==> src/rtl/xbar_slot_ctrl.sv <==
// xbar_slot_ctrl: per-slot sequencer that locks scheduler grants to egresses and drives dequeue/crossbar control
module xbar_slot_ctrl #(
  parameter int SLOT_CYCLES = 16,
  parameter int LEN_W       = 8,
  parameter int TIMEOUT     = 8
) (
  input  logic             clk,
  input  logic             rst_n,
  input  logic             enable,
  output logic             sched_en,
  input  logic             sched_done,
  input  logic [3:0]       sched_grant,
  input  logic [7:0]       sched_sel,
  output logic [3:0]       is_busy,
  output logic [7:0]       busy_voq_num,
  input  logic [4*LEN_W-1:0] pkt_len,
  output logic [3:0]       deq_start,
  output logic [3:0]       deq_word,
  output logic [7:0]       xbar_sel,
  output logic [3:0]       xbar_vld,
  output logic             timeout_err,
  output logic             conflict_err
);
  localparam int SW = (SLOT_CYCLES > 1) ? $clog2(SLOT_CYCLES) : 1;
  localparam int TW = (TIMEOUT > 1) ? $clog2(TIMEOUT) : 1;
  typedef enum logic [2:0] {IDLE, SCHED, WAIT, LOAD, XFER} state_t;
  state_t state, nxt;
  logic [SW-1:0] slot_cnt;
  logic [TW-1:0] wait_cnt;
  logic [LEN_W-1:0] rem [4];
  logic [3:0] newl, gnew, held;
  logic gconf, slot_last, wait_last;
  assign slot_last = slot_cnt == SW'(SLOT_CYCLES - 1);
  assign wait_last = wait_cnt == TW'(TIMEOUT - 1);
  assign sched_en  = state == SCHED;
  // state register
  always_ff @(posedge clk or negedge rst_n)
    if (!rst_n) state <= IDLE;
    else state <= nxt;
  // next-state: enable is only looked at when a slot ends
  always_comb begin
    nxt = state;
    case (state)
      IDLE:  nxt = enable ? SCHED : IDLE;
      SCHED: nxt = WAIT;
      WAIT:  nxt = (sched_done || wait_last) ? LOAD : WAIT;
      LOAD:  nxt = XFER;
      XFER:  nxt = slot_last ? (enable ? SCHED : IDLE) : XFER;
      default: nxt = IDLE;
    endcase
  end
  // grant filter: in ingress order, drop grants whose egress is already held or newly claimed
  always_comb begin
    held  = '0;
    gnew  = '0;
    gconf = 1'b0;
    for (int i = 0; i < 4; i++)
      if (is_busy[i]) held[busy_voq_num[2*i+:2]] = 1'b1;
    for (int i = 0; i < 4; i++)
      if (sched_grant[i] && !is_busy[i]) begin
        if (held[sched_sel[2*i+:2]]) gconf = 1'b1;
        else begin
          gnew[i] = 1'b1;
          held[sched_sel[2*i+:2]] = 1'b1;
        end
      end
  end
  // locks, remaining lengths, slot/wait counters and sticky errors
  always_ff @(posedge clk or negedge rst_n)
    if (!rst_n) begin
      is_busy      <= '0;
      busy_voq_num <= '0;
      newl         <= '0;
      slot_cnt     <= '0;
      wait_cnt     <= '0;
      timeout_err  <= 1'b0;
      conflict_err <= 1'b0;
      for (int i = 0; i < 4; i++) rem[i] <= '0;
    end else begin
      case (state)
        SCHED: begin
          wait_cnt <= '0;
          newl     <= '0;
        end
        WAIT: begin
          wait_cnt <= wait_cnt + 1'b1;
          if (sched_done) begin
            is_busy <= is_busy | gnew;
            newl    <= gnew;
            if (gconf) conflict_err <= 1'b1;
            for (int i = 0; i < 4; i++)
              if (gnew[i]) busy_voq_num[2*i+:2] <= sched_sel[2*i+:2];
          end else if (wait_last) timeout_err <= 1'b1;
        end
        LOAD: begin
          newl     <= '0;
          slot_cnt <= '0;
          for (int i = 0; i < 4; i++)
            if (newl[i]) begin
              rem[i] <= pkt_len[i*LEN_W+:LEN_W];
              if (pkt_len[i*LEN_W+:LEN_W] == '0) is_busy[i] <= 1'b0;
            end
        end
        XFER: begin
          slot_cnt <= slot_last ? '0 : slot_cnt + 1'b1;
          for (int i = 0; i < 4; i++)
            if (is_busy[i] && rem[i] != '0) begin
              rem[i] <= rem[i] - 1'b1;
              if (rem[i] == LEN_W'(1)) is_busy[i] <= 1'b0;
            end
        end
        default: ;
      endcase
    end
  // dequeue strobes: start only for non-empty new locks, words while length remains
  always_comb begin
    deq_start = '0;
    deq_word  = '0;
    for (int i = 0; i < 4; i++) begin
      deq_start[i] = (state == LOAD) && newl[i] && (pkt_len[i*LEN_W+:LEN_W] != '0);
      deq_word[i]  = (state == XFER) && is_busy[i] && (rem[i] != '0);
    end
  end
  // crossbar configuration mirrors the locks during LOAD/XFER only
  always_comb begin
    xbar_vld = '0;
    xbar_sel = '0;
    if (state == LOAD || state == XFER)
      for (int e = 0; e < 4; e++)
        for (int i = 0; i < 4; i++)
          if (is_busy[i] && busy_voq_num[2*i+:2] == 2'(e)) begin
            xbar_vld[e]       = 1'b1;
            xbar_sel[2*e+:2]  = 2'(i);
          end
  end
endmodule

==> config.mk <==
export PLATFORM = asap7
export DESIGN_NAME = xbar_slot_ctrl
export DESIGN_NICKNAME = d
export VERILOG_FILES = /design/src/rtl/xbar_slot_ctrl.sv
export SDC_FILE = /design/constraint.sdc
export NUM_CORES = 1
export LEC_CHECK = 0
export BUFFER_PORTS_ARGS = -buffer_cell BUFx2_ASAP7_75t_R
export CORE_MARGIN = 1
export CORE_UTILIZATION = 52
export CORNER = TC
export CTS_BUF_LIST = BUFx8_ASAP7_75t_R BUFx16f_ASAP7_75t_R
export DETAILED_ROUTE_END_ITERATION = 10
export HOLD_SLACK_MARGIN = 15.0
export PLACE_DENSITY = 0.79
export SYNTH_ARGS = -nofsm -noshare
export SYNTH_HDL_FRONTEND = slang
export SYNTH_SLANG_ARGS = --single-unit
==> constraint.sdc <==
# times in ps, capacitances in fF
create_clock -name clk -period 310 [get_ports clk]
set_input_delay 0 -clock clk [delete_from_list [all_inputs] [get_ports clk]]
set_output_delay 0 -clock clk [all_outputs]
set_load 10 [all_outputs]
== Word-level counts from Yosys, hierarchy flattened ==
Index checks and enable logic that the tools add are counted.

* Latch bits: 0
* Bits in registers: 60
* Bits in writable memories: 0
* ROM bits: 0
* Memories: 0
* Word-level logic and storage cells: 290
* Input port bits: 48
* Output and inout port bits: 35

* Order comparisons: 15
* Bitwise operators: 8
* Multiplexer cells: 114
* Reductions and logical operators: 90
* Eq/ne operators: 39
* Divide/modulo/power cells: 0
* $add $sub $neg: 6
* Multiply operators: 0
* Shifts and indexed selects: 0

{| class="wikitable"
|+ Operators by type and width
! cell !! number
|-
| 8-bit two-way mux || 9
|-
| 1-bit two-way mux || 65
|-
| 32-bit one-hot mux with 2 select lines || 1
|-
| 8-bit nonzero test || 8
|-
| 4-bit two-way mux || 14
|-
| 1-bit logical AND || 47
|-
| 2-bit inequality test, second input constant || 17
|-
| 8-bit by 1-bit equality test with 1-bit output, second input constant || 4
|-
| 8-bit zero test || 4
|-
| 8-bit by 1-bit subtractor with 8-bit output, second input constant || 4
|-
| 3-bit AND reduction || 10
|-
| 4-bit bitwise OR || 7
|-
| 2-bit by 3-bit less-than comparator with 1-bit output, second input constant || 8
|-
| 6-bit AND reduction || 4
|-
| 2-bit equality test, second input constant || 8
|-
| 2-bit two-way mux || 8
|-
| 4-bit one-hot mux with 2 select lines || 2
|-
| 3-bit one-hot mux with 5 select lines || 1
|-
| 1-bit demux with 2-bit select || 7
|-
| 2-bit by 1-bit greater-or-equal comparator with 1-bit output, second input constant || 7
|-
| 4-bit one-hot mux with 3 select lines || 1
|-
| 1-bit binary-select mux with 2-bit select || 4
|-
| 2-bit by 1-bit equality test with 1-bit output, second input constant || 4
|-
| 2-bit zero test || 4
|-
| 16 further kinds || 24
|}

== Depth between registers and ports, before layout ==
Gate-level depths: netlist of the first run.

* Depth after elaboration: 30
* Mapped depth: 8
* Gate-level depth less buffers: 6

== Worst setup path after synthesis of the first run ==
Ideal clock, no wire load.

* Kind: flip-flop to flip-flop
* Start point: register busy_voq_num[7]
* End point: register is_busy[2]
* Data arrival time: 309.4 ps
* Data required time: 282.1 ps
* Path buffers: 0
* Cell stages (with the launch flop): 7
* Library setup time: 27.9 ps
* Setup slack: -27.3 ps
* Cells stage by stage: DFFASRHQNx1 INVx1 AO32x1 OR5x1 AND4x2 OR5x1 AOI22x1

* Cells in the longest elaborated chain, start to end: 21

{| class="wikitable"
|+ Ends and longest elaborated chain
! element !! RTL line !! source
|-
| from (decl) || 15 || <nowiki>output logic [7:0] busy_voq_num,</nowiki>
|-
| from (signal, indexed assignment) || 92 || <nowiki>if (gnew[i]) busy_voq_num[2*i+:2] <= sched_sel[2*i+:2];</nowiki>
|-
| 2-bit by 3-bit less-than comparator with 1-bit output (not written as such) / 2-bit by 1-bit greater-or-equal comparator with 1-bit output (equally long branches) || 58 || <nowiki>if (is_busy[i]) held[busy_voq_num[2*i+:2]] = 1'b1;</nowiki>
|-
| 1-bit logical AND (not written as such) || 58 ||
|-
| 1-bit two-way mux (not written as such) || 58 ||
|-
| 1-bit demux with 2-bit select * || 58 ||
|-
| 4-bit bitwise OR (no source line) * || - ||
|-
| 4-bit two-way mux * || 58 ||
|-
| 1-bit binary-select mux with 2-bit select || 61 || <nowiki>if (held[sched_sel[2*i+:2]]) gconf = 1'b1;</nowiki>
|-
| 1-bit two-way mux (not written as such) || 61 ||
|-
| [... 5 more ...] || - ||
|-
| 4-bit two-way mux * || 60 || <nowiki>if (sched_grant[i] && !is_busy[i]) begin</nowiki>
|-
| 1-bit binary-select mux with 2-bit select * || 61 ||
|-
| 1-bit two-way mux (not written as such) * || 61 ||
|-
| 1-bit two-way mux * || 61 ||
|-
| 1-bit two-way mux * || 60 ||
|-
| 4-bit bitwise OR * || 88 || <nowiki>is_busy <= is_busy | gnew;</nowiki>
|-
| 4-bit two-way mux * || 87 || <nowiki>if (sched_done) begin</nowiki>
|-
| 4-bit one-hot mux with 3 select lines * || 80 || <nowiki>case (state)</nowiki>
|-
| to (signal assigned) || 88 ||
|-
| to (decl) || 14 || <nowiki>output logic [3:0] is_busy,</nowiki>
|}

Mark *: on every way between the ends. The rest lies on a longest branch, timed or not. The select of a mux whose other input is x is not followed.
A chain may end at the register's enable or synchronous reset.

== Final worst setup path of the first run ==
* Start point: register is_busy[2]
* End point: register conflict_err

* Cells in the longest elaborated chain, start to end: 20

{| class="wikitable"
|+ Ends and longest elaborated chain
! element !! RTL line !! source
|-
| 4-bit two-way mux || 58 ||
|-
| 4-bit bitwise OR (no source line) || - ||
|-
| 4-bit two-way mux || 58 ||
|-
| 1-bit binary-select mux with 2-bit select || 61 ||
|-
| 1-bit two-way mux (not written as such) || 61 ||
|-
| 4-bit two-way mux || 61 ||
|-
| 4-bit two-way mux || 60 ||
|-
| 1-bit binary-select mux with 2-bit select || 61 ||
|-
| [... 4 more ...] || - ||
|-
| 1-bit two-way mux (not written as such) || 61 ||
|-
| 4-bit two-way mux || 61 ||
|-
| 4-bit two-way mux || 60 ||
|-
| 1-bit binary-select mux with 2-bit select || 61 ||
|-
| 1-bit two-way mux (not written as such) || 61 ||
|-
| 1-bit two-way mux || 61 ||
|-
| 1-bit two-way mux * || 60 ||
|-
| 3-bit AND reduction (no source line) * || - ||
|-
| to (signal assigned) || 77 || <nowiki>conflict_err <= 1'b0;</nowiki>
|-
| to (signal assigned) || 90 || <nowiki>if (gconf) conflict_err <= 1'b1;</nowiki>
|-
| to (decl) || 22 || <nowiki>output logic conflict_err</nowiki>
|}

Marked as above.

==> results.cfg, run 1 <==
[status]
run_status = complete, but fails checks
violations = setup timing

[synthesis]
avgSynthCellArea_sq_um = 0.131
synth_top_area_cell = DFFASRHQNx1
yosysTopAreaCellShare_pct = 36.2
syn_area_sq_um = 62.8
yosysSeqAreaShare_pct = 36.2
ys.warnings.count = 1
synthFlopType = DFFASRHQNx1
syn_inst = 480
synth-seq-cells = 60
synth_area_leaders = DFFASRHQNx1, AO21x1, AND3x1
ys_async_sr_fraction_pct = 100
ys_types = 37

[floorplan]
die_h_um = 13.0
start_util_pct = 53.3
rows = 40
coreArea_sq_um = 118
num_io_pins = 83
die_area_sq_um = 169
die_x_um = 13.0

[power]
p_sw_mw = 0.881
power.density_nw_per_um2 = 21700
p_sw_share_pct = 46.0
leakagePower_nw = 71.8
p_clk_share_pct = 10.6
internal_power_mw = 1.03
power_frac_seq_pct = 24.6
ir_drop_mv = 10.1
combPwrFrac_pct = 64.8

[worst_setup_path]
cp-end-kind = flip-flop
path_buf_inv = 2
crit_path_max_fanout = 4
startpoint_type = flip-flop
crit_arrival_ps = 359
max_stage_delay_ps = 70
crit_slowest_cell = DFFASRHQNx1
critPathKind = flip-flop to flip-flop
crit_family = simple AND/OR/NAND/NOR gates
crit_path_frequent_cell = AO33x2
path_cells = BUFx3 -> INVx4 -> AO33x2 -> OR5x1 -> AND4x2 -> AO33x2 -> OR4x1
r2r_start = is_busy[2]$_DFFE_PN0P_
critical_path_required_ps = 356
worstSetupStartpoint = is_busy[2]$_DFFE_PN0P_

[timing]
worst_slack_ps = -2.61
finalCriticalPeriod_ps = 313
worst_slew_pin_slew_ps = 206
rsz0062_at_grt = yes
holdWs_ps = 14.1
max_slew_margin_pct = 35.5
skew_ps = 3.99
hold_viol = 0
setup_viol = 1
drv_slew = 0
fin_crit_sh_pct = 101
max_freq_mhz = 3200

[clock_tree]
tritoncts = built
numCtsBuffers = 9
clk_pin_slew_ps = 15
clkSinkCount = 60
htreeDepth = 3
clock_path_buffers = 2
clockRootBuffer = BUFx8
clkLatencyLatePin_ps = 53

[placement]
gp_congestion = 0.592
io_buffers = 82
placed_area_sq_um = 76.9
hpwl_mm = 1.21
dp_worst_setup_slack_ps = -9.50

[final_layout]
fin_nets = 822
multi_input_area_sq_um = 36.3
syn_to_final_growth_pct = 40.8
regArea_sq_um = 22.7
antenna-diode-count = 0
final_common_cell = BUFx2
num-fill-cells = 594
stdcell_area_sq_um = 88.4
mostFrequentLayoutCells = BUFx2, BUFx3, DFFASRHQNx1, TIEHIx1, AO21x1
drive_above_1_share_pct = 46.3

[drt]
wirelength_m2_um = 547
wl_mm = 1.69
drc = 0
dr.pass1.iters = 4
vias = 6249
drtIter0Drc = 184
wl_per_cell_um = 1.97
viasPerCell = 7.27
wl_m4_um = 224
m3_length_um = 865
ant_nets = 0

[global_routing]
grt_max_degree = 61
grt_overflow = 0
grt_pass1_wl_mm = 2.72
grt_pass1_vias = 5811
track_usage_pct = 12.4

[flow_run]
drv_cap = 0

[worst_hold_path]
hp-class = primary input to asynchronous set/reset pin
logic make-up (layout without fill, tap and decap cells):
group / count (synthesis) / after routing / share of synthesized area, %
buffers and inverters: 76 / 316 / 6.97
AND/OR/NAND/NOR: 177 / 177 / 26.5
AO/OA/AOI/OAI: 166 / 166 / 30.2
other: 1 / 60 / 0.0697
flip-flops: 60 / 60 / 36.2
per-stage QoR:
| step | setup TNS (ps) | cells | total power [mW] | util, % |
|---|---|---|---|---|
| 4_1_cts | 0 | 850 | 1.86 | 73.8 |
| 5_1_grt | -14.9 | 859 | 1.97 | 75.0 |
| 3_5_place_dp | -91.6 | 732 | 1.60 | 65.3 |
| 6_report | -2.61 | 859 | 1.91 | 75.0 |
| 2_1_floorplan | -32.4 | 539 | 1.33 | - |
| 3_3_place_gp | -15.0 | 732 | 1.59 | 65.3 |
registers in the layout, indices dropped and copies added (netlist names), 3 cells and up:
name / cells
busy_voq_num: 8
slot_cnt: 4
wait_cnt: 3
is_busy: 4
rem: 32
state: 3
newl: 4
cells in the mapped netlist, drive strengths merged, types with 6 or more instances:
cell type and count:
AND2 23, AND3 34, AND4 13, AO21 46
AO32 15, AO33 6, AOI21 18, AOI22 9
BUF 24, DFFASRHQN 60, INV 52, NAND2 14
NOR2 26, OA21 29, OA211 8, OAI21 9
OAI22 15, OR2 7, OR3 26, OR4 17
OR5 8
worst register-to-register path, delay by kind of cell (launching register included):
kind	cells	stage delay (ps)
AND/OR/NAND/NOR	3	117
flip-flops	1	70
buffers and inverters	2	37
AO/OA/AOI/OAI	2	83
power by group through the flow:
stage / logic [mW] / registers (mW) / clock network [mW]
2_1_floorplan: 0.849 / 0.483 / 0
3_3_place_gp: 1.11 / 0.472 / 0
3_5_place_dp: 1.13 / 0.475 / 0
4_1_cts: 1.18 / 0.470 / 0.205
5_1_grt: 1.28 / 0.478 / 0.213
6_report: 1.24 / 0.471 / 0.203
per-layer routing:
| metal | global-route usage [%] | part of all wire [%] | vias to the layer above |
|---|---|---|---|
| M1 | - | - | 2319 |
| M2 | 28.0 | 32 | 3315 |
| M3 | 26.1 | 51 | 544 |
| M4 | 2.92 | 13 | 71 |
| M5 | 3.24 | 3.1 | 0 |
| M6 | 0 | 0 | 0 |
| M7 | 0 | 0 | - |
layout make-up:
class                      count  share of cell area (%)
inverter                      52                    2.89
sequential                    60                    25.7
clock buffer                  10                    1.98
tie                           60                    2.97
clock inverter                 6                   0.412
timing repair buffer         248                    22.3
multi-input combinational    343                    41.1
tap                           80                    2.64
what timing repair did:
item / 4_1_cts / 5_1_grt
gates cloned: 0 / 0
resized for setup: 16 / 16
endpoints found under the setup margin: 28 / 42
setup buffers: 3 / 9
pin swaps: 3 / 9
hold endpoints to repair: 108 / 0
hold buffers: 99 / 0
worst paths after layout:
check                           slack (ps)  depth (start not counted)                           to
max in group asynchronous              241                          4          rem[20]$_DFFE_PN0P_
worst min register to register          56                          1      timeout_err$_DFFE_PN0P_
worst min-delay path                    14                          4  busy_voq_num[0]$_DFFE_PN0P_
worst max register to register          -3                          7     conflict_err$_DFFE_PN0P_
worst max-delay path                    -3                          7     conflict_err$_DFFE_PN0P_
min in group clk                        15                          4          rem[14]$_DFFE_PN0P_
Power figures use the tool's default switching activity.
==> inputs of run 2 (changes only) <==
--- a/config.mk
+++ b/config.mk
@@ -13,6 +13,7 @@
 export DETAILED_ROUTE_END_ITERATION = 10
 export HOLD_SLACK_MARGIN = 15.0
 export PLACE_DENSITY = 0.79
+export RECOVER_POWER = 50
 export SYNTH_ARGS = -nofsm -noshare
 export SYNTH_HDL_FRONTEND = slang
 export SYNTH_SLANG_ARGS = --single-unit
==> run 2 against run 1 <==
Compared with the run above: the flow still finishes with violations (setup timing); critical path depth is the same; total power about the same; register-to-register slack is essentially flat; sequential share of layout area barely moved; worst hold slack improved by 0.81 ps; wire length grew 0.30%; combinational power barely moved; clock-buffer cell count is the same; critical endpoint unchanged; utilization barely moved; clock power barely moved; critical path type unchanged; global-route usage did not move; sequential cell count unchanged; largest power group unchanged.
==> results.cfg, run 2 (synthesis gave the netlist of run 1 again) <==
[status]
run_status = complete, but fails checks
violations = setup timing

[timing]
max_freq_mhz = 3190
rsz0062_at_grt = yes
setup_viol = 1
worst_slack_ps = -3.01
hold_viol = 0
skew_ps = 4.21
drv_slew = 0
fin_crit_sh_pct = 101
worst_slew_pin_slew_ps = 289
finalCriticalPeriod_ps = 313
max_slew_margin_pct = 9.61

[worst_setup_path]
crit_path_frequent_cell = AO33x2
crit_path_max_fanout = 4
crit_arrival_ps = 359
r2r_start = is_busy[2]$_DFFE_PN0P_
crit_family = simple AND/OR/NAND/NOR gates
ff2ff_path_depth = 7
rrSetupSlack_ps = -3
max_stage_delay_ps = 70
startpoint_type = flip-flop
crit_slowest_cell = DFFASRHQNx1
reg2reg_to = conflict_err$_DFFE_PN0P_
cp-end-kind = flip-flop
path_buf_inv = 2
worstSetupStartpoint = is_busy[2]$_DFFE_PN0P_
path_cells = BUFx3 -> INVx4 -> AO33x2 -> OR5x1 -> AND4x2 -> AO33x2 -> OR4x1
crit_end = conflict_err$_DFFE_PN0P_
crit_cells = 7
critPathKind = flip-flop to flip-flop
critical_path_required_ps = 356

[final_layout]
syn_to_final_growth_pct = 40.7
stdcell_area_sq_um = 88.4
top_regs = rem (32), busy_voq_num (8)
final_common_cell = BUFx2
mostFrequentLayoutCells = BUFx2, BUFx3, DFFASRHQNx1, TIEHIx1, AO21x1
drive_above_1_share_pct = 46.1
antenna-diode-count = 0
fin_nets = 822
top_register = rem
final_core_util_pct = 75.0
largest_register_ffs = 32

[drt]
vias = 6292
drc = 0
wl_mm = 1.70
wl_per_cell_um = 1.97
drtIter0Drc = 162
dr.pass1.iters = 4
viasPerCell = 7.32
ant_nets = 0

[floorplan]
start_util_pct = 53.3
coreArea_sq_um = 118
die_x_um = 13.0
die_area_sq_um = 169
rows = 40
die_h_um = 13.0
num_io_pins = 83

[placement]
hpwl_mm = 1.21
gp_congestion = 0.592
placed_area_sq_um = 76.9
dp_worst_setup_slack_ps = -9.50
io_buffers = 82

[clock_tree]
clk_pin_slew_ps = 15
clkLatencyLatePin_ps = 54
clock_path_buffers = 2
tritoncts = built
htreeDepth = 3
clockRootBuffer = BUFx8
clkSinkCount = 60
numCtsBuffers = 9

[global_routing]
grt_pass1_vias = 5811
grt_overflow = 0
grt_pass1_wl_mm = 2.72
grt_max_degree = 61
track_usage_pct = 12.4

[power]
power.density_nw_per_um2 = 21700
leakagePower_nw = 71.7
ir_drop_mv = 10.1

[worst_hold_path]
min_from = pkt_len[22]
hp-class = primary input to flip-flop

[flow_run]
drv_cap = 0
run 2: changes by cell type in the layout (fill, tap and decap cells not counted):
cell,change
BUFx2,+1
BUFx3,-1
INVx1,+2
INVx2,-2
run 2: tightest hold or removal path, stage by stage:
cell     delay, ps
BUFx2           13
BUFx2           17
OR3x1           14
OA211x2         22
run 2: stage by stage:
stage	hold slack (ps)	total power, mW	std cells	TNS, ps
2_1_floorplan	-21.2	1.33	539	-32.4
3_3_place_gp	25.6	1.59	732	-15.0
3_5_place_dp	26.3	1.60	732	-91.6
4_1_cts	15.0	1.86	850	0
5_1_grt	16.1	1.97	859	-23.4
6_report	14.9	1.91	859	-3.01
run 2: routing by layer:
metal  global-route usage, %  routed length [um]
M6                         0                   0
M4                      2.92                 222
M7                         0                   0
M3                      26.1                 878
M5                      3.24                  51
M2                      28.0                 542
run 2: worst min path at each step:
stage | end | slack, ps | cells after the start
finish | rem[14]$_DFFE_PN0P_ | 15 | 4
global route | rem[14]$_DFFE_PN0P_ | 16 | 4
CTS | rem[0]$_DFFE_PN0P_ | 15 | 4
detailed placement | rem[6]$_DFFE_PN0P_ | 26 | 3
global placement | rem[11]$_DFFE_PN0P_ | 26 | 3
floorplan | busy_voq_num[0]$_DFFE_PN0P_ | -21 | 0
run 2: layout make-up:
cell class / count / area [sq um]
clock buffers: 10 / 1.75
clock inverters: 6 / 0.365
fillers: 596 / 29.5
inverters: 52 / 2.52
multi-input cells: 343 / 36.3
flip-flops and latches: 60 / 22.7
well taps: 80 / 2.33
tie cells: 60 / 2.62
repair buffers: 248 / 19.7
run 2: timing repair:
item,in CTS,in global routing
gates resized for setup,16,16
pin swaps,3,9
setup endpoints to repair,28,42
setup buffers,3,9
endpoints found under the hold margin,108,0
cloned,0,0
hold buffers,99,0
run 2: report_power, final:
part	switching (mW)	internal, mW	leakage, nW
logic	0.683	0.557	58.9
registers	0.109	0.362	10.0
clock network	0.0889	0.114	2.72
==> inputs of run 3 (changes only) <==
--- a/config.mk
+++ b/config.mk
@@ -5,9 +5,10 @@
 export SDC_FILE = /design/constraint.sdc
 export NUM_CORES = 1
 export LEC_CHECK = 0
+export ABC_AREA = 1
 export BUFFER_PORTS_ARGS = -buffer_cell BUFx2_ASAP7_75t_R
 export CORE_MARGIN = 1
-export CORE_UTILIZATION = 52
+export CORE_UTILIZATION = 53
 export CORNER = TC
 export CTS_BUF_LIST = BUFx8_ASAP7_75t_R BUFx16f_ASAP7_75t_R
 export DETAILED_ROUTE_END_ITERATION = 10
==> run 3 against run 2 <==
Compared with the run above: register-to-register slack gained 8 ps; clock-buffer cell count grew 1; cell count grew 13%; die area grew 12%; critical endpoint is now busy_voq_num[2]$_DFFE_PN0P_; worst hold slack gained 4.4 ps; the run now ends clean; via count grew 3.3%; highest routed layer unchanged; global-route usage shrank 0.96 points.
==> results.cfg, run 3 <==
[synthesis]
ys_async_sr_fraction_pct = 100
syn_inst = 587
yosysTopAreaCellShare_pct = 31.0
synth_most_common_cell = NAND2x1
synth_top_area_cell = DFFASRHQNx1
synth_area_leaders = DFFASRHQNx1, NAND2x1, NOR2x1
avgSynthCellArea_sq_um = 0.125
ys_types = 37
ys.warnings.count = 1
yosysSeqAreaShare_pct = 31.0
synthFlopType = DFFASRHQNx1
synth_common_cells = NAND2x1, NOR2x1, INVx1
syn_area_sq_um = 73.4
synth-seq-cells = 60

[floorplan]
coreArea_sq_um = 136
rows = 43
die_h_um = 13.8
num_io_pins = 83
die_area_sq_um = 190
die_x_um = 13.8
start_util_pct = 54.0

[worst_setup_path]
critical_path_required_ps = 343
crit_family = simple AND/OR/NAND/NOR gates
crit_slowest_cell = DFFASRHQNx1
critPathKind = flip-flop to flip-flop
startpoint_type = flip-flop
crit_path_max_fanout = 5
cp-end-kind = flip-flop
max_stage_delay_ps = 62
path_buf_inv = 3
path_cells = BUFx3 -> INVx3 -> NOR2x2 -> NAND2x1 -> NAND2x2 -> NOR2x1 -> AO21x1 -> NAND2x1 -> AOI21x1 -> NAND2x2 -> BUFx3 -> OAI21x1
crit_arrival_ps = 339

[power]
p_total_mw = 2.03
ir_drop_mv = 7.78
leakagePower_nw = 81.3
power.density_nw_per_um2 = 20500

[placement]
gp_congestion = 0.595
dp_worst_setup_slack_ps = -2.65
placed_area_sq_um = 87.3
hpwl_mm = 1.31
io_buffers = 82
dpl.cell_count = 846

[drt]
drc = 0
wl_per_cell_um = 1.85
dr.pass1.iters = 4
ant_nets = 0
viasPerCell = 6.71
drtIter0Drc = 97
wl_mm = 1.79
vias = 6502

[final_layout]
multi_input_area_sq_um = 44.6
top_register = rem
fin_nets = 927
syn_to_final_growth_pct = 35.0
regArea_sq_um = 22.7
largest_register_ffs = 32
mostFrequentLayoutCells = BUFx2, NAND2x1, BUFx3
final_core_util_pct = 72.8
num-fill-cells = 683
antenna-diode-count = 0
stdcell_area_sq_um = 99.1
top_regs = rem (32), busy_voq_num (8)
drive_above_1_share_pct = 40.1
final_cells = 969
final_common_cell = BUFx2

[timing]
tns_ps = 0
max_freq_mhz = 3270
max_slew_margin_pct = 22.5
setup_viol = 0
drv_slew = 0
worst_slew_pin_slew_ps = 248
worst_slack_ps = 4.53
rsz0062_at_grt = yes
finalCriticalPeriod_ps = 305
fin_crit_sh_pct = 98.5
holdWs_ps = 19.3
hold_viol = 0
skew_ps = 2.98

[clock_tree]
tritoncts = built
htreeDepth = 3
clockRootBuffer = BUFx8
numCtsBuffers = 9
clkSinkCount = 60
clock_path_buffers = 2
clkLatencyLatePin_ps = 53
clk_pin_slew_ps = 13

[global_routing]
grt_max_degree = 55
track_usage_pct = 11.4
grt_pass1_wl_mm = 2.85
grt_pass1_vias = 6131
grt_overflow = 0

[worst_hold_path]
hp-class = primary input to flip-flop

[flow_run]
drv_cap = 0

[status]
run_status = complete, no violations
==> run 3: changes by cell type after synthesis, moves of 14 or more <==
cell,change
OR3x1,-14
NAND3x1,+15
NAND2x1,+59
OAI21x1,+27
AND3x1,-15
NOR2x1,+40
INVx1,+16
==> run 3: logic make-up after synthesis <==
family | synth area share, %
other cells | 0.0596
compound gates | 23.4
simple gates | 35.4
buf+inv | 9.11
flops | 31.0
xor+xnor | 1.09
==> run 3: cell type report <==
| cell class | count | area share [%] |
|---|---|---|
| Tie cell | 60 | 2.65 |
| Sequential cell | 60 | 23.0 |
| Timing Repair Buffer | 245 | 20.5 |
| Tap cell | 86 | 2.53 |
| Inverter | 82 | 4.21 |
| Clock buffer | 11 | 1.94 |
| Multi-Input combinational cell | 421 | 45.0 |
| Clock inverter | 4 | 0.206 |
==> run 3: path summary, 6_finish.rpt <==
check	slack, ps	endpoint	startpoint	cells after the start
hold / removal	19	busy_voq_num[1]$_DFFE_PN0P_	sched_sel[1]	4
max in group asynchronous	199	busy_voq_num[7]$_DFFE_PN0P_	rst_n	5
setup reg to reg	5	busy_voq_num[2]$_DFFE_PN0P_	busy_voq_num[4]$_DFFE_PN0P_	12
min in group asynchronous	21	rem[29]$_DFFE_PN0P_	rst_n	6
setup / recovery	5	busy_voq_num[2]$_DFFE_PN0P_	busy_voq_num[4]$_DFFE_PN0P_	12
hold reg to reg	56	timeout_err$_DFFE_PN0P_	timeout_err$_DFFE_PN0P_	1
==> run 3: layer usage <==
layer  share of wire, %  wire, um  GRT usage (%)  up-vias
M1                    -         -              -     2474
M2                   33       597           25.2     3512
M3                   52       937           24.1      436
M4                   11       189           2.82       80
M5                  3.6        65           3.33        0
M6                    0         0              0        0
M7                    0         0              0        -
==> run 3: worst min-delay path, delay by kind of cell <==
family | cells | cell delay, ps
AND/OR/NAND/NOR | 1 | 18
AO/OA/AOI/OAI | 1 | 21
buffers and inverters | 2 | 45
==> run 3: power by group <==
| group | internal (mW) | switching [mW] | total, mW | leakage [nW] |
|---|---|---|---|---|
| Sequential | 0.375 | 0.101 | 0.476 | 10.2 |
| Combinational | 0.571 | 0.780 | 1.35 | 68.3 |
| Clock | 0.122 | 0.0850 | 0.207 | 2.78 |
| Total | 1.07 | 0.967 | 2.03 | 81.3 |
==> run 3: timing repair <==
action                                  CTS  global route
endpoints found under the setup margin   17            33
gates resized for setup                  12            26
hold buffers                             85             0
pin swaps                                 0            18
gates cloned                              0             0
setup buffers                             1            22
endpoints found under the hold margin   105             0
